File: src/rtl/ber_pkg.sv
// Shared definitions for the BER meter: FSM encodings and popcount sizing.
package ber_pkg;

    // Top-level FSM states
    localparam logic [0:0] ST_SEARCH  = 1'b0;
    localparam logic [0:0] ST_MEASURE = 1'b1;

    // Width needed to hold the number of set bits in a w-bit word
    function automatic int pc_width(input int w);
        return $clog2(w + 1);
    endfunction

endpackage

File: src/rtl/ber_popcount.sv
// Combinational population count of one raw word.
module ber_popcount
    import ber_pkg::*;
#(
    parameter int W   = 8,
    parameter int PCW = pc_width(W)
) (
    input  logic [W-1:0]   din,
    output logic [PCW-1:0] count
);

    logic [PCW-1:0] sum_s;

    // Per-bit sum; synthesis rebalances the chain into an adder tree
    always_comb begin
        sum_s = {PCW{1'b0}};
        for (int i = 0; i < W; i++) begin
            sum_s = sum_s + PCW'(din[i]);
        end
        count = sum_s;
    end

endmodule

File: src/rtl/ber_align_meter.sv
// Bit-error-rate meter with automatic word-delay search between the
// transmitted and received raw streams of the comm loopback path.
// Three-stage pipeline: XOR, popcount, accumulate.  A stage-0 word
// counter tags the last word of each dwell/window; the decision is taken
// when that tag reaches the accumulator stage.
module ber_align_meter
    import ber_pkg::*;
#(
    parameter int W            = 8,
    parameter int MAX_DELAY    = 16,
    parameter int DELAY_W      = 4,
    parameter int SEARCH_WORDS = 64,
    parameter int WINDOW       = 1024,
    parameter int LOCK_THRESH  = 0,
    parameter int LOSS_THRESH  = 64,
    parameter int CNT_W        = 32
) (
    input  logic               CLK,
    input  logic               RST,
    input  logic               valid_i,
    input  logic [W-1:0]       sent_data,
    input  logic [W-1:0]       recv_data,
    input  logic               start,
    input  logic               manual_en,
    input  logic [DELAY_W-1:0] manual_delay,
    output logic [DELAY_W-1:0] delay_o,
    output logic               locked,
    output logic               search_fail,
    output logic [CNT_W-1:0]   err_count,
    output logic [CNT_W-1:0]   bit_count,
    output logic               result_valid
);

    localparam int PCW     = pc_width(W);
    localparam int LEN_MAX = (WINDOW > SEARCH_WORDS) ? WINDOW : SEARCH_WORDS;
    localparam int CW      = $clog2(LEN_MAX + 1);

    localparam logic [CW-1:0]      WIN_LAST     = CW'(WINDOW - 1);
    localparam logic [CW-1:0]      DWELL_LEN    = CW'(SEARCH_WORDS);
    localparam logic [CW-1:0]      DWELL_LAST   = CW'(SEARCH_WORDS - 1);
    localparam logic [DELAY_W-1:0] DELAY_LAST   = DELAY_W'(MAX_DELAY - 1);
    localparam logic [CNT_W-1:0]   BITS_PER_WIN = CNT_W'(WINDOW * W);
    localparam logic [CNT_W-1:0]   LOCK_LIM     = CNT_W'(LOCK_THRESH);
    localparam logic [CNT_W-1:0]   LOSS_LIM     = CNT_W'(LOSS_THRESH);

    // Saturating accumulate: sticks at all-ones instead of wrapping
    function automatic logic [CNT_W-1:0] sat_add(input logic [CNT_W-1:0] a,
                                                 input logic [PCW-1:0]   b);
        logic [CNT_W:0] sum;
        sum = {1'b0, a} + (CNT_W + 1)'(b);
        return sum[CNT_W] ? {CNT_W{1'b1}} : sum[CNT_W-1:0];
    endfunction

    // line_r[k] holds the word sent k+1 valid words ago (tap 0 is sent_data)
    logic [W-1:0]   line_r [MAX_DELAY-1];
    logic [W-1:0]   tap_s;

    logic [0:0]     state_r;
    logic           manual_q_r;
    logic [CW-1:0]  cnt_r;
    logic [CNT_W-1:0] acc_r;

    logic [W-1:0]   xor_r;
    logic           v0_r;
    logic           last0_r;
    logic [PCW-1:0] pc_s;
    logic [PCW-1:0] pc_r;
    logic           v1_r;
    logic           last1_r;

    logic           abort_s;
    logic           issue_s;
    logic           last_s;
    logic           end_s;
    logic [CNT_W-1:0] acc_sum_s;
    logic           lock_ok_s;
    logic           loss_s;
    logic           drop_s;
    logic           flush_s;

    assign abort_s   = start | (manual_en != manual_q_r);
    assign end_s     = v1_r & last1_r;
    assign acc_sum_s = sat_add(acc_r, pc_r);
    assign lock_ok_s = (acc_sum_s <= LOCK_LIM);
    assign loss_s    = (acc_sum_s > LOSS_LIM);
    assign drop_s    = end_s & (state_r == ST_MEASURE) & loss_s & ~manual_q_r;
    assign flush_s   = abort_s | (end_s & (state_r == ST_SEARCH)) | drop_s;

    // Sent-word delay line, advanced on every valid word in every state
    always_ff @(posedge CLK) begin
        if (RST) begin
            for (int k = 0; k < MAX_DELAY - 1; k++) begin
                line_r[k] <= {W{1'b0}};
            end
        end else if (valid_i) begin
            line_r[0] <= sent_data;
            for (int k = 1; k < MAX_DELAY - 1; k++) begin
                line_r[k] <= line_r[k-1];
            end
        end
    end

    // Select the delay-line tap for the currently applied delay
    always_comb begin
        tap_s = sent_data;
        if (delay_o != {DELAY_W{1'b0}}) begin
            tap_s = line_r[delay_o - 1'b1];
        end else begin
            tap_s = sent_data;
        end
    end

    // Decide whether this word counts and whether it closes a dwell/window;
    // a finished dwell stops counting until its decision resets the counter
    always_comb begin
        issue_s = 1'b0;
        last_s  = 1'b0;
        if (valid_i && !abort_s) begin
            if (state_r == ST_MEASURE) begin
                issue_s = 1'b1;
                last_s  = (cnt_r == WIN_LAST);
            end else if (cnt_r < DWELL_LEN) begin
                issue_s = 1'b1;
                last_s  = (cnt_r == DWELL_LAST);
            end else begin
                issue_s = 1'b0;
                last_s  = 1'b0;
            end
        end else begin
            issue_s = 1'b0;
            last_s  = 1'b0;
        end
    end

    ber_popcount #(.W(W), .PCW(PCW)) u_popcount (
        .din   (xor_r),
        .count (pc_s)
    );

    // XOR and popcount pipeline stages; flush drops words of a stale delay
    always_ff @(posedge CLK) begin
        if (RST) begin
            xor_r   <= {W{1'b0}};
            v0_r    <= 1'b0;
            last0_r <= 1'b0;
            pc_r    <= {PCW{1'b0}};
            v1_r    <= 1'b0;
            last1_r <= 1'b0;
        end else begin
            xor_r   <= recv_data ^ tap_s;
            v0_r    <= issue_s & ~flush_s;
            last0_r <= last_s;
            pc_r    <= pc_s;
            v1_r    <= v0_r & ~flush_s;
            last1_r <= last0_r;
        end
    end

    // Word counter, accumulator, FSM and registered results
    always_ff @(posedge CLK) begin
        if (RST) begin
            state_r      <= manual_en ? ST_MEASURE : ST_SEARCH;
            manual_q_r   <= 1'b0;
            cnt_r        <= {CW{1'b0}};
            acc_r        <= {CNT_W{1'b0}};
            delay_o      <= {DELAY_W{1'b0}};
            locked       <= 1'b0;
            search_fail  <= 1'b0;
            err_count    <= {CNT_W{1'b0}};
            bit_count    <= {CNT_W{1'b0}};
            result_valid <= 1'b0;
        end else begin
            search_fail  <= 1'b0;
            result_valid <= 1'b0;
            if (abort_s) begin
                manual_q_r <= manual_en;
                state_r    <= manual_en ? ST_MEASURE : ST_SEARCH;
                delay_o    <= manual_en ? manual_delay : {DELAY_W{1'b0}};
                locked     <= 1'b0;
                cnt_r      <= {CW{1'b0}};
                acc_r      <= {CNT_W{1'b0}};
            end else begin
                // stage 0: word counting, manual delay reload at window start
                if (issue_s) begin
                    if (last_s && (state_r == ST_MEASURE)) begin
                        cnt_r <= {CW{1'b0}};
                        if (manual_q_r) begin
                            delay_o <= manual_delay;
                        end
                    end else begin
                        cnt_r <= cnt_r + 1'b1;
                    end
                end
                // stage 2: accumulate
                if (v1_r) begin
                    acc_r <= acc_sum_s;
                end
                // stage 2: dwell / window decision
                if (end_s) begin
                    acc_r <= {CNT_W{1'b0}};
                    if (state_r == ST_SEARCH) begin
                        cnt_r <= {CW{1'b0}};
                        if (lock_ok_s) begin
                            locked  <= 1'b1;
                            state_r <= ST_MEASURE;
                        end else if (delay_o == DELAY_LAST) begin
                            search_fail <= 1'b1;
                            delay_o     <= {DELAY_W{1'b0}};
                        end else begin
                            delay_o <= delay_o + 1'b1;
                        end
                    end else begin
                        err_count    <= acc_sum_s;
                        bit_count    <= BITS_PER_WIN;
                        result_valid <= 1'b1;
                        if (drop_s) begin
                            locked  <= 1'b0;
                            state_r <= ST_SEARCH;
                            delay_o <= {DELAY_W{1'b0}};
                            cnt_r   <= {CW{1'b0}};
                        end
                    end
                end
            end
        end
    end

endmodule
File: config.mk
export PLATFORM = asap7
export DESIGN_NAME = ber_align_meter
export DESIGN_NICKNAME = d
export VERILOG_FILES = /design/src/rtl/ber_pkg.sv /design/src/rtl/ber_popcount.sv /design/src/rtl/ber_align_meter.sv
export SDC_FILE = /design/constraint.sdc
export NUM_CORES = 1
export LEC_CHECK = 0
export BUFFER_PORTS_ARGS = -buffer_cell BUFx2_ASAP7_75t_R
export CORE_MARGIN = 1.2
export CORE_UTILIZATION = 45
export CORNER = TC
export DETAILED_ROUTE_END_ITERATION = 8
export PLACE_DENSITY_LB_ADDON = 0.08
export SYNTH_ARGS = -nofsm -noshare
export SYNTH_HDL_FRONTEND = slang
export SYNTH_HIERARCHICAL = 1
export SYNTH_MINIMUM_KEEP_SIZE = 0
export SYNTH_SLANG_ARGS = --single-unit
export TNS_END_PERCENT = 10
File: constraint.sdc
# times in ps, capacitances in fF
create_clock -name CLK -period 640 [get_ports CLK]
set_input_delay 128 -clock CLK [delete_from_list [all_inputs] [get_ports CLK]]
set_output_delay 128 -clock CLK [all_outputs]
set_load 1 [all_outputs]
# --- After elaboration in Yosys (flattened, before gate mapping) ---
# Memories as Yosys holds them, arrays and structs flattened.
# Index checks and enable logic that the tools add are counted.
# Widths: inputs -> output; s select.
classes:
  n_lt_le_gt_ge: 3
  addsub: 11
  muxes: 55
  reduce_logical: 12
  bitwise_logic: 31
  eq_ne: 5
ops:
  columns: ["operator", "count"]
  rows:
  - ["$mux 8", 16]
  - ["$mux 11", 5]
  - ["$mux 4", 10]
  - ["$add 32x4->33", 1]
  - ["$gt 32x7->1 const B", 1]
  - ["$le 32x1->1 const B", 1]
  - ["$mux 32", 1]
  - ["$add 4x1->4", 6]
  - ["$mux 1", 23]
  - ["$or 1x1->1", 18]
  - ["$add 11x1->11 const B", 1]
  - ["$eq 11x10->1 const B", 1]
  - ["$eq 11x6->1 const B", 1]
  - ["$lt 11x7->1 const B", 1]
  - ["$xor 8x8->8", 1]
  - ["$and 1x1->1", 7]
  - ["$reduce_and 3->1", 2]
  - ["$reduce_or 3->1", 2]
  - ["$not 1->1", 5]
  - ["$reduce_or 5->1", 1]
  - ["$add 4x1->4 const B", 1]
  - ["$eq 4x4->1 const B", 1]
  - ["$reduce_bool 4->1", 1]
  - ["$sub 4x1->4 const B", 1]
  - ["other kinds (8)", 9]
word_totals:
  reg_bits: 101
  output_inout_bits: 71
  ramBits: 120
  memories: 1
memory_table:
  columns: ["memory", "depth", "word_bits", "read_ports", "rd_clocked_by_memory_dff", "wr", "line", "source"]
  rows:
  - ["line_r", 15, 8, 15, 0, 15, "ber_align_meter.sv:55", "logic [W-1:0] line_r [MAX_DELAY-1];"]

# --- Depth between registers and ports, before layout ---
# Gate-level depths: netlist of run 1.
depth:
  depth_word: 12
  depth_mapped: 16

# --- Cells and area by module ---
# Netlist of run 1, hierarchy kept.
modules_own_cells:
  columns: ["module", "seq_area_each_um2", "instances", "cells_per_inst", "area_each_um2"]
  rows:
  - ["ber_align_meter", 64.444, 1, 1346, 169.492]
  - ["ber_popcount", 0.000, 1, 19, 1.997]

# --- Worst setup path before layout of run 1 ---
# No wires, ideal clock.
synth_timing:
  kind: "reg-to-reg"
  from: "reg pc_r[0]"
  to: "reg delay_o[1]"
  arrival_time_ps: 544.8
  stages_incl_launch_ff: 15
  n_path_buf: 2
  slack_ps: 88.9
  period_less_slack_ps: 551.1
  path_cell_list: "DFFHQNx1 OR2x2 BUFx2 FAx1 INVx1 AO21x1 AO21x1 BUFx2 OR4x1 AO22x1 OR5x1 OR4x2 AO32x1 AO32x1 OR3x1"
synth_between:
  elab_chain_len: 9
  elab_cells_between_ends: 11
  cone_classes: "1 x add/sub; 2 x order compare; 6 x mux; 2 x bitwise"
synth_rtl:
  columns: ["item", "line", "source"]
  rows:
  - ["start, declared", "ber_align_meter.sv:67", "logic [PCW-1:0] pc_r;"]
  - ["start signal, assigned", "ber_align_meter.sv:146", "pc_r <= {PCW{1'b0}};"]
  - ["start signal, assigned", "ber_align_meter.sv:153", "pc_r <= pc_s;"]
  - ["$add 32x4->33 (*)", "ber_align_meter.sv:50", "sum = {1'b0, a} + (CNT_W + 1)'(b);"]
  - ["$mux 32 (*)", "ber_align_meter.sv:51", "return sum[CNT_W] ? {CNT_W{1'b1}} : sum[CNT_W-1:0];"]
  - ["$gt 32x7->1", "ber_align_meter.sv:85", "assign loss_s = (acc_sum_s > LOSS_LIM);"]
  - ["$and 1x1->1 (2 in a row)", "ber_align_meter.sv:86", "assign drop_s = end_s & (state_r == ST_MEASURE) & loss_s & ~manual_q_r;"]
  - ["$mux 4", "ber_align_meter.sv:216", "if (drop_s) begin"]
  - ["$mux 4 (*)", "ber_align_meter.sv:201", "if (state_r == ST_SEARCH) begin"]
  - ["$mux 4 (*)", "ber_align_meter.sv:199", "if (end_s) begin"]
  - ["$mux 4 (*)", "ber_align_meter.sv:175", "if (abort_s) begin"]
  - ["end signal, assigned", "ber_align_meter.sv:178", "delay_o <= manual_en ? manual_delay : {DELAY_W{1'b0}};"]
  - ["end signal, assigned", "ber_align_meter.sv:208", "delay_o <= {DELAY_W{1'b0}};"]
  - ["end signal, assigned", "ber_align_meter.sv:219", "delay_o <= {DELAY_W{1'b0}};"]
  - ["end, declared", "ber_align_meter.sv:26", "output logic [DELAY_W-1:0] delay_o,"]
# Every way passes the cells marked *; elsewhere a longest branch is shown, timed or not.
# A chain may end at the register's enable or synchronous reset.

# --- Final worst setup path of run 1 ---
layout_timing:
  from: "reg pc_r[0]"
  to: "reg cnt_r[6]"
layout_between:
  elab_chain_len: 8
layout_rtl:
  columns: ["item", "line", "source"]
  rows:
  - ["$add 32x4->33", "ber_align_meter.sv:50", null]
  - ["$mux 32", "ber_align_meter.sv:51", null]
  - ["$gt 32x7->1", "ber_align_meter.sv:85", null]
  - ["$and 1x1->1 (2 in a row)", "ber_align_meter.sv:86", null]
  - ["$mux 11", "ber_align_meter.sv:216", null]
  - ["$mux 11", "ber_align_meter.sv:201", null]
  - ["$mux 11", "ber_align_meter.sv:199", null]
  - ["end signal, assigned", "ber_align_meter.sv:191", "cnt_r <= cnt_r + 1'b1;"]
  - ["end signal, assigned", "ber_align_meter.sv:202", "cnt_r <= {CW{1'b0}};"]
  - ["end signal, assigned", "ber_align_meter.sv:220", "cnt_r <= {CW{1'b0}};"]
  - ["end, declared", "ber_align_meter.sv:60", "logic [CW-1:0] cnt_r;"]
# No other way between the ends.

==> results of run 1 <==
## flip-flops by register name (all words and copies together) (netlist names)
register and flops:
line_r 120, delay_o 4, v1_r 1, v0_r 1, result_valid 1, xor_r 8
acc_r 32, pc_r 4, last0_r 1, locked 1, bit_count 1, err_count 32
cnt_r 11, search_fail 1, last1_r 1, manual_q_r 1, state_r 1
## area by class of cell
class / instances / share of cell area [%]
clock buffers: 48 / 3.89
clock inverters: 2 / 0.0805
inverters: 162 / 3.95
multi-input cells: 852 / 49.8
flip-flops and latches: 221 / 35.6
well taps: 142 / 2.29
tie cells: 31 / 0.749
repair buffers: 84 / 3.62
## worst reg2reg max path: cells and delay by family (launching register included)
| kind | cells | stage delay (ps) |
|---|---|---|
| adders and majority gates | 1 | 30 |
| buffers and inverters | 2 | 73 |
| and+or+nand+nor | 3 | 139 |
| AOI/OAI and AO/OA | 7 | 258 |
| DFF | 1 | 67 |
## metrics by stage
step,util (%),setup WS [ps]
final,48.6,52.5
after global routing,48.6,34.9
after CTS,48.6,57.0
after detailed placement,46.7,67.8
after global placement,46.7,69.9
after floorplan,-,88.9
## worst max path at each step
stage	to	cells after the start	slack, ps	from
after floorplan	delay_o[1]	14	89	pc_r[0]
after global placement	cnt_r[6]	13	70	pc_r[0]
after detailed placement	cnt_r[6]	13	68	pc_r[0]
after CTS	cnt_r[6]	13	57	pc_r[0]
final	cnt_r[6]	13	52	pc_r[0]
after global routing	cnt_r[6]	13	35	pc_r[0]
## cell families after synthesis
family                   share of synthesized area (%)
other                                           0.0255
flip-flops                                        37.6
adder cells (fa/ha/maj)                          0.672
XOR/XNOR                                          3.18
buffers and inverters                             9.79
AO/OA/AOI/OAI                                     26.2
AND/OR/NAND/NOR                                   22.5
## cells in the final DEF (no fill, tap or decap), types with 5 or more instances in the layout
cell / Yosys / routed
TIELOx1: 1 / 31
BUFx3: 1 / 19
OR2x2: 25 / 25
OAI21x1: 17 / 17
AO21x1: 77 / 77
OR4x1: 29 / 29
AND3x1: 11 / 11
XNOR2x2: 22 / 22
XOR2x2: 12 / 12
AND2x2: 54 / 54
OR5x1: 14 / 14
INVx1: 162 / 160
OA222x2: 10 / 10
OA211x2: 190 / 190
NAND2x1: 184 / 184
DFFHQNx1: 221 / 220
AND4x1: 6 / 6
BUFx2: 124 / 71
BUFx4f: 0 / 10
OR3x1: 57 / 57
FAx1: 5 / 5
AO221x1: 15 / 15
OA21x2: 33 / 33
OA22x2: 10 / 10
NOR2x1: 39 / 39
BUFx8: 0 / 26
AO32x1: 6 / 6
## power by group through the flow
stage | clock network [mW] | registers (mW) | logic (mW)
floorplan | 0 | 0.460 | 0.129
global placement | 0 | 0.464 | 0.141
detailed placement | 0 | 0.464 | 0.142
CTS | 0.357 | 0.451 | 0.142
global route | 0.372 | 0.452 | 0.150
finish | 0.353 | 0.451 | 0.142
## metal layers
layer  up-vias  track usage [%]
M7           -                0
M6           0                0
M5           0             2.01
M4         122             1.73
M3         549             19.2
M2        6741             21.4
M1        4689                -
==> results.sh, run 1 <==
export IMPL_final_cell_count_no_fill=1542
export IMPL_root_buffer="BUFx4"
export IMPL_clk_pin_slew_ps=16
export IMPL_syn_inst=1365
export IMPL_slowest_stage="AO21x1"
export IMPL_synth_flop_cell="DFFHQNx1"
export IMPL_drt_first_pass_iters=4
export IMPL_routedWlPerCell_um=2.45
export IMPL_grt_pass1_wl_um=5750
export IMPL_place_inst=1492
export IMPL_multiInputGateArea_sq_um=90.2
export IMPL_dieArea_sq_um=481
export IMPL_async_reset_ff_share_pct=0
export IMPL_synthTopCellsByCount="221 x DFFHQNx1, 190 x OA211x2, 184 x NAND2x1, 162 x INVx1, 124 x BUFx2"
export IMPL_min_period_ps=588
export IMPL_p_int_mw=0.709
export IMPL_swShare_pct=25.1
export IMPL_tns_ps=0
export IMPL_hold_buffers=0
export IMPL_hp_class="flop to flop"
export IMPL_vdd_ir_drop_max_mv=1.47
export IMPL_grt_setup_unrepaired="false"
export IMPL_holdPathEnd="last1_r"
export IMPL_routed_wl_m3_um=1890
export IMPL_p_seq_share_pct=47.6
export IMPL_overflow=0
export IMPL_cts_resized=0
export IMPL_slew_headroom_pct=0.517
export IMPL_max_slew_worst_pin_slew_ps=318
export IMPL_post_drt_via_cell_ratio=7.85
export IMPL_leakage_nw=164
export IMPL_synth_seq_area_share_pct=37.6
export IMPL_wl_um=3780
export IMPL_clkSinkCount=221
export IMPL_yosysTopAreaCell="DFFHQNx1"
export IMPL_area_delta_synth_final_pct=5.58
export IMPL_crit_top_cell="AO21x1"
export IMPL_place_congestion=0.569
export IMPL_worst_r2r_path_depth=13
export IMPL_seqCellArea_sq_um=64.5
export IMPL_grt_use_total_pct=9.16
export IMPL_cp_top_family="compound AO/OA/AOI/OAI gates"
export IMPL_rr_startpoint="pc_r[0]"
export IMPL_synth_top_cell_area_share_pct=37.6
export IMPL_cp_max_fo=13
export IMPL_top_layer_used="M5"
export IMPL_max_clock_path_buffers=3
export IMPL_m2_length_um=1530
export IMPL_placementRows=71
export IMPL_io_pins=96
export IMPL_die_x_um=21.9
export IMPL_final_area_sq_um=181
export IMPL_hold_slack_ps=45.7
export IMPL_dr_total_vias=12100
export IMPL_cp_start_kind="flop"
export IMPL_rrSetupSlack_ps=52
export IMPL_outcome="complete, no violations"
export IMPL_numCtsBuffers=28
export IMPL_start_util_pct=46.0
export IMPL_synth_seq_cells=221
export IMPL_power_density_nw_per_um2=5230
export IMPL_synth_warnings=34
export IMPL_drv_slew=0
export IMPL_nFillCells=1949
export IMPL_nNetsFinal=1410
export IMPL_r2r_end="cnt_r[6]"
export IMPL_synth_area_leaders="DFFHQNx1 38%, OA211x2 13%, NAND2x1 9.4%"
export IMPL_cap_violations=0
export IMPL_antennaDiodeCount=0
export IMPL_hpwl_um=2580
export IMPL_place_area_sq_um=174
export IMPL_dieHeight_um=21.9
export IMPL_power_frac_comb_pct=15.1
export IMPL_max_freq_mhz=1700
export IMPL_yosysMostFrequentCell="DFFHQNx1"
export IMPL_crit_arrival_ps=667
export IMPL_drt_iter0_markers=333
export IMPL_crit_path_cell_trace="OR2x2, FAx1, INVx1, AO21x1, AO21x1, BUFx3, OR4x1, AO22x1, OR5x1, AO211x2, AO21x1, AO21x1, AOI211x1"
export IMPL_postCtsSetupBuffers=0
export IMPL_hold_path_depth=1
export IMPL_setup_violations=0
export IMPL_cts_tree="built"
export IMPL_worstSkewPairLatency_ps=102
export IMPL_drc_errors=0
export IMPL_slowest_delay_ps=68
export IMPL_critPathKind="flop to flop"
export IMPL_clock_skew_ps=8.96
export IMPL_antenna_left=0
export IMPL_min_period_over_period_pct=91.8
export IMPL_htree_num_levels=1
export IMPL_hold_violations=0
export IMPL_hold_start="last0_r"
export IMPL_synthesis_area_sq_um=171
export IMPL_grt_max_degree=127
export IMPL_pwr_share_clk_pct=37.3
export IMPL_drive_gt1_share_pct=36.0
export IMPL_grt_pass1_vias=10600
export IMPL_worstPathRequired_ps=720
export IMPL_ys_types=42
export IMPL_total_power_mw=0.947
export IMPL_route_m4_wl_um=245
export IMPL_power_switching_mw=0.238
export IMPL_port_buffers=64
export IMPL_crit_buf_inv=2
export IMPL_fp_coreArea_sq_um=373
export IMPL_syn_avg_cell_area_sq_um=0.126
export IMPL_end_kind="flop"
Power figures use the tool's default switching activity.
==> run 2, diff against run 1 <==
--- a/config.mk
+++ b/config.mk
@@ -6,7 +6,7 @@
 export NUM_CORES = 1
 export LEC_CHECK = 0
 export BUFFER_PORTS_ARGS = -buffer_cell BUFx2_ASAP7_75t_R
-export CORE_MARGIN = 1.2
+export CORE_MARGIN = 1
 export CORE_UTILIZATION = 45
 export CORNER = TC
 export DETAILED_ROUTE_END_ITERATION = 8
==> constraint.sdc (replaced) <==
# times in ps, capacitances in fF
create_clock -name CLK -period 550 [get_ports CLK]
set_input_delay 110 -clock CLK [delete_from_list [all_inputs] [get_ports CLK]]
set_output_delay 110 -clock CLK [all_outputs]
set_load 1 [all_outputs]
==> run 2 against run 1 <==
Total power increased by 16%. Die area down 3.6%. Largest power group unchanged. Combinational power is 22% higher. Largest cell class unchanged.
==> results.sh, run 2 (same netlist as run 1, synthesis figures left out) <==
export IMPL_max_slew_worst_pin_slew_ps=290
export IMPL_crit_arrival_ps=628
export IMPL_post_drt_via_cell_ratio=7.77
export IMPL_tns_ps=0
export IMPL_hold_start="manual_en"
export IMPL_area_delta_synth_final_pct=7.10
export IMPL_grt_max_degree=127
export IMPL_pre_cts_ws_ps=6.05
export IMPL_final_cell_count_no_fill=1576
export IMPL_rr_startpoint="pc_r[0]"
export IMPL_wl_um=3790
export IMPL_nNetsFinal=1440
export IMPL_antennaDiodeCount=0
export IMPL_top_register="line_r"
export IMPL_worst_slack_ps=16.1
export IMPL_drc_errors=0
export IMPL_die_x_um=21.5
export IMPL_cp_start_kind="flop"
export IMPL_grt_use_total_pct=9.61
export IMPL_worst_r2r_path_depth=13
export IMPL_drive_gt1_share_pct=37.6
export IMPL_slew_headroom_pct=9.31
export IMPL_hp_class="input port to flop"
export IMPL_worstPathRequired_ps=644
export IMPL_hold_buffers=0
export IMPL_min_period_ps=534
export IMPL_place_congestion=0.554
export IMPL_largestRegisters="line_r x120, acc_r x32, err_count x32"
export IMPL_holdPathEnd="manual_q_r"
export IMPL_io_pins=96
export IMPL_overflow=0
export IMPL_cts_tree="built"
export IMPL_root_buffer="BUFx4"
export IMPL_max_clock_path_buffers=3
export IMPL_grt_pass1_wl_um=5760
export IMPL_hold_path_depth=2
export IMPL_cp_startpoint="pc_r[0]"
export IMPL_htree_num_levels=1
export IMPL_placementRows=72
export IMPL_grt_pass1_vias=10800
export IMPL_rrSetupSlack_ps=16
export IMPL_final_common_cell="DFFHQNx1"
export IMPL_antenna_left=0
export IMPL_hpwl_um=2550
export IMPL_clock_skew_ps=10.0
export IMPL_port_buffers=64
export IMPL_routed_wl_m3_um=1820
export IMPL_end_kind="flop"
export IMPL_cap_violations=0
export IMPL_setup_violations=0
export IMPL_m2_length_um=1610
export IMPL_place_inst=1521
export IMPL_clk_pin_slew_ps=15
export IMPL_r2r_end="delay_o[3]"
export IMPL_route_m4_wl_um=257
export IMPL_largest_reg_flops=120
export IMPL_worstSkewPairLatency_ps=105
export IMPL_vdd_ir_drop_max_mv=1.69
export IMPL_start_util_pct=45.3
export IMPL_clkSinkCount=221
export IMPL_power_density_nw_per_um2=5970
export IMPL_dieArea_sq_um=463
export IMPL_hold_violations=0
export IMPL_critPathKind="flop to flop"
export IMPL_grt_setup_unrepaired="false"
export IMPL_min_period_over_period_pct=97.1
export IMPL_dr_total_vias=12200
export IMPL_routedWlPerCell_um=2.40
export IMPL_fp_coreArea_sq_um=379
export IMPL_max_freq_mhz=1870
export IMPL_cp_max_fo=10
export IMPL_leakage_nw=170
export IMPL_numCtsBuffers=29
export IMPL_hold_slack_ps=33.2
export IMPL_outcome="complete, no violations"
export IMPL_drt_iter0_markers=273
export IMPL_drt_first_pass_iters=4
export IMPL_layout_common_cells="220 x DFFHQNx1, 190 x OA211x2, 184 x NAND2x1"
export IMPL_drv_slew=0
export IMPL_dieHeight_um=21.5
==> run 2: changes by cell type in the layout (fill, tap and decap cells not counted), sizes merged <==
cell and change:
BUF +31, INV +1
==> run 2: worst max-delay path: stages (launching register included) <==
cell      delay, ps
DFFHQNx1         52
OR2x2            32
FAx1             30
INVx1            22
OA21x2           32
AO21x2           41
BUFx3            32
OR3x1            39
AO21x1           35
OR5x1            52
OR4x2            57
AO32x1           37
AO221x1          32
OA21x2           24
==> run 2: metrics by stage <==
step	util [%]	cell area [sq um]	total power, mW
after detailed placement	46.6	176	0.708
after global placement	46.6	176	0.708
after global routing	48.5	184	1.13
after floorplan	-	173	0.685
final	48.5	184	1.10
after CTS	48.4	183	1.10
==> run 2: timing repair <==
action                                  CTS  global route
pin swaps                                 0             2
setup buffers                             0             2
resized for setup                         1             1
endpoints found under the setup margin    3            17
==> run 2: worst max path at each step <==
stage,end,slack (ps),depth (start not counted)
3_5_place_dp,delay_o[3],6,13
6_report,delay_o[3],16,13
4_1_cts,delay_o[3],6,12
2_1_floorplan,delay_o[1],5,14
3_3_place_gp,delay_o[1],8,13
5_1_grt,delay_o[1],0.4,13
==> run 2: per-layer routing <==
| metal | global-route usage, % | vias to the layer above | share of wire [%] |
|---|---|---|---|
| M7 | 0 | - | 0 |
| M6 | 0 | 0 | 0 |
| M5 | 2.03 | 0 | 2.7 |
| M4 | 1.79 | 106 | 6.8 |
| M3 | 19.2 | 573 | 48 |
| M2 | 23.7 | 6816 | 42 |
| M1 | - | 4751 | - |
==> run 2: layout make-up <==
type	instances	area, sq um
fill	2014	195
clock inverter	3	0.306
tap	144	4.20
inverter	162	7.16
sequential	221	64.5
clock buffer	50	6.69
multi-input combinational	852	90.2
tie	31	1.36
timing repair buffer	113	9.26
==> run 2: report_power, final <==
| part | leakage [nW] | internal, mW | switching (mW) |
|---|---|---|---|
| Clock | 8.86 | 0.220 | 0.180 |
| Combinational | 111 | 0.0887 | 0.0846 |
| Sequential | 49.4 | 0.504 | 0.0191 |
==> run 3, diff against run 2 <==
--- a/config.mk
+++ b/config.mk
@@ -7,13 +7,13 @@
 export LEC_CHECK = 0
 export BUFFER_PORTS_ARGS = -buffer_cell BUFx2_ASAP7_75t_R
 export CORE_MARGIN = 1
-export CORE_UTILIZATION = 45
+export CORE_UTILIZATION = 61
 export CORNER = TC
 export DETAILED_ROUTE_END_ITERATION = 8
+export GPL_ROUTABILITY_DRIVEN = 0
 export PLACE_DENSITY_LB_ADDON = 0.08
 export SYNTH_ARGS = -nofsm -noshare
 export SYNTH_HDL_FRONTEND = slang
 export SYNTH_HIERARCHICAL = 1
 export SYNTH_MINIMUM_KEEP_SIZE = 0
 export SYNTH_SLANG_ARGS = --single-unit
-export TNS_END_PERCENT = 10
==> run 3 against run 2 <==
Die area decreased by 24%. First-iteration DRC count grew 75%. Clock-buffer cell count is 5 lower. Critical path depth shrank 3. Setup slack got worse by 0.27 ps. Combinational power barely moved. Register-to-register slack is essentially flat. Sequential share of layout area increased by 0.45 points. Global-route usage grew 2.3 points. Via count rose by 0.25%. Non-clock buffer count decreased by 11.
==> results.sh, run 3 (same netlist as run 1, synthesis figures left out) <==
export IMPL_outcome="complete, no violations"
export IMPL_worstSkewPairLatency_ps=100
export IMPL_nNetsFinal=1427
export IMPL_largest_reg_flops=120
export IMPL_pre_cts_ws_ps=13.9
export IMPL_leakage_nw=167
export IMPL_clock_skew_ps=7.56
export IMPL_antenna_left=0
export IMPL_grt_setup_unrepaired="false"
export IMPL_root_buffer="BUFx4"
export IMPL_grt_use_total_pct=11.9
export IMPL_grt_pass1_vias=11100
export IMPL_top_register="line_r"
export IMPL_routedWlPerCell_um=2.28
export IMPL_setup_violations=0
export IMPL_wl_um=3500
export IMPL_max_clock_path_buffers=3
export IMPL_grt_pass1_wl_um=5480
export IMPL_rr_startpoint="acc_r[6]"
export IMPL_worst_slack_ps=15.8
export IMPL_power_density_nw_per_um2=5880
export IMPL_min_period_over_period_pct=97.1
export IMPL_utilization_pct=65.8
export IMPL_cap_violations=0
export IMPL_largestRegisters="line_r x120, acc_r x32, err_count x32"
export IMPL_multiInputGateArea_sq_um=90.2
export IMPL_antennaDiodeCount=0
export IMPL_slew_headroom_pct=11.7
export IMPL_drc_errors=0
export IMPL_die_x_um=18.8
export IMPL_fp_coreArea_sq_um=276
export IMPL_drive_gt1_share_pct=36.7
export IMPL_clk_pin_slew_ps=16
export IMPL_rrSetupSlack_ps=16
export IMPL_hpwl_um=2390
export IMPL_crit_arrival_ps=626
export IMPL_max_slew_worst_pin_slew_ps=283
export IMPL_port_buffers=64
export IMPL_final_cell_count_no_fill=1537
export IMPL_area_delta_synth_final_pct=5.75
export IMPL_dieHeight_um=18.8
export IMPL_numCtsBuffers=27
export IMPL_overflow=0
export IMPL_seqCellArea_sq_um=64.5
export IMPL_end_kind="flop"
export IMPL_drt_iter0_markers=479
export IMPL_worstPathRequired_ps=642
export IMPL_postCtsSetupBuffers=0
export IMPL_cp_start_kind="flop"
export IMPL_place_inst=1490
export IMPL_io_pins=96
export IMPL_worst_r2r_path_depth=10
export IMPL_placementRows=61
export IMPL_tns_ps=0
export IMPL_drv_slew=0
export IMPL_drt_first_pass_iters=4
export IMPL_critPathKind="flop to flop"
export IMPL_nFillCells=1531
export IMPL_hold_start="manual_en"
export IMPL_vdd_ir_drop_max_mv=2.12
export IMPL_grt_max_degree=127
export IMPL_dieArea_sq_um=352
export IMPL_cts_tree="built"
export IMPL_htree_num_levels=1
export IMPL_final_common_cell="DFFHQNx1"
export IMPL_hold_violations=0
export IMPL_r2r_end="delay_o[3]"
export IMPL_max_freq_mhz=1870
export IMPL_clkSinkCount=221
export IMPL_min_period_ps=534
export IMPL_holdPathEnd="manual_q_r"
export IMPL_final_area_sq_um=181
export IMPL_start_util_pct=62.2
export IMPL_hp_class="input port to flop"
export IMPL_post_drt_via_cell_ratio=7.99
export IMPL_place_area_sq_um=175
export IMPL_layout_common_cells="220 x DFFHQNx1, 190 x OA211x2, 184 x NAND2x1"
export IMPL_cp_max_fo=7
export IMPL_dr_total_vias=12300
export IMPL_hold_path_depth=2
[run 3: cell types whose count changed in the layout (fill, tap and decap cells not counted), sizes merged]
cell and change:
INV -1, BUF -16
[run 3: area by class of cell]
type                       count  area share (%)
inverter                     162            3.95
clock buffer                  45            3.42
tie                           31           0.748
sequential                   221            35.5
timing repair buffer         102            4.54
tap                          122            1.96
clock inverter                 2          0.0804
multi-input combinational    852            49.8
[run 3: how the worst max path moves through the flow]
stage / start / to / cells after the start
floorplan: pc_r[0] / delay_o[1] / 14
global placement: pc_r[0] / delay_o[1] / 13
detailed placement: pc_r[0] / delay_o[3] / 13
CTS: pc_r[0] / delay_o[3] / 13
global route: acc_r[0] / delay_o[3] / 13
finish: acc_r[6] / delay_o[3] / 10
[run 3: critical path: stages, from the launching register on]
cell	delay (ps)
DFFHQNx1	68
OR4x1	61
OR3x1	57
OR3x1	45
OR4x1	39
AO222x2	41
OR5x1	57
OR4x2	62
AO32x1	39
AO221x1	33
OA21x2	24
[run 3: layer usage]
layer  track usage [%]  vias to the layer above  wire, um
M2                27.3                     6734      1310
M3                25.5                      735      1750
M1                   -                     4721         -
M5                2.31                        0       103
M6                   0                        0         0
M7                   0                        -         0
M4                2.62                       87       339
[run 3: timing repair]
| action | 4_1_cts | 5_1_grt |
|---|---|---|
| hold buffers | 0 | 0 |
| resized for setup | 0 | 1 |
| setup endpoints to repair | 0 | 4 |
[run 3: per-stage QoR]
| stage | hold slack (ps) | total power, mW |
|---|---|---|
| after global routing | 29.4 | 1.09 |
| after CTS | 33.8 | 1.07 |
| after global placement | 43.5 | 0.705 |
| after detailed placement | 45.3 | 0.706 |
| after floorplan | 45.1 | 0.685 |
| final | 36.7 | 1.07 |
[run 3: power by group]
part	leakage, nW	internal (mW)	switching (mW)	total (mW)
Sequential	49.4	0.504	0.0191	0.524
Combinational	109	0.0863	0.0841	0.171
Clock	8.12	0.205	0.168	0.373
Total	167	0.795	0.272	1.07
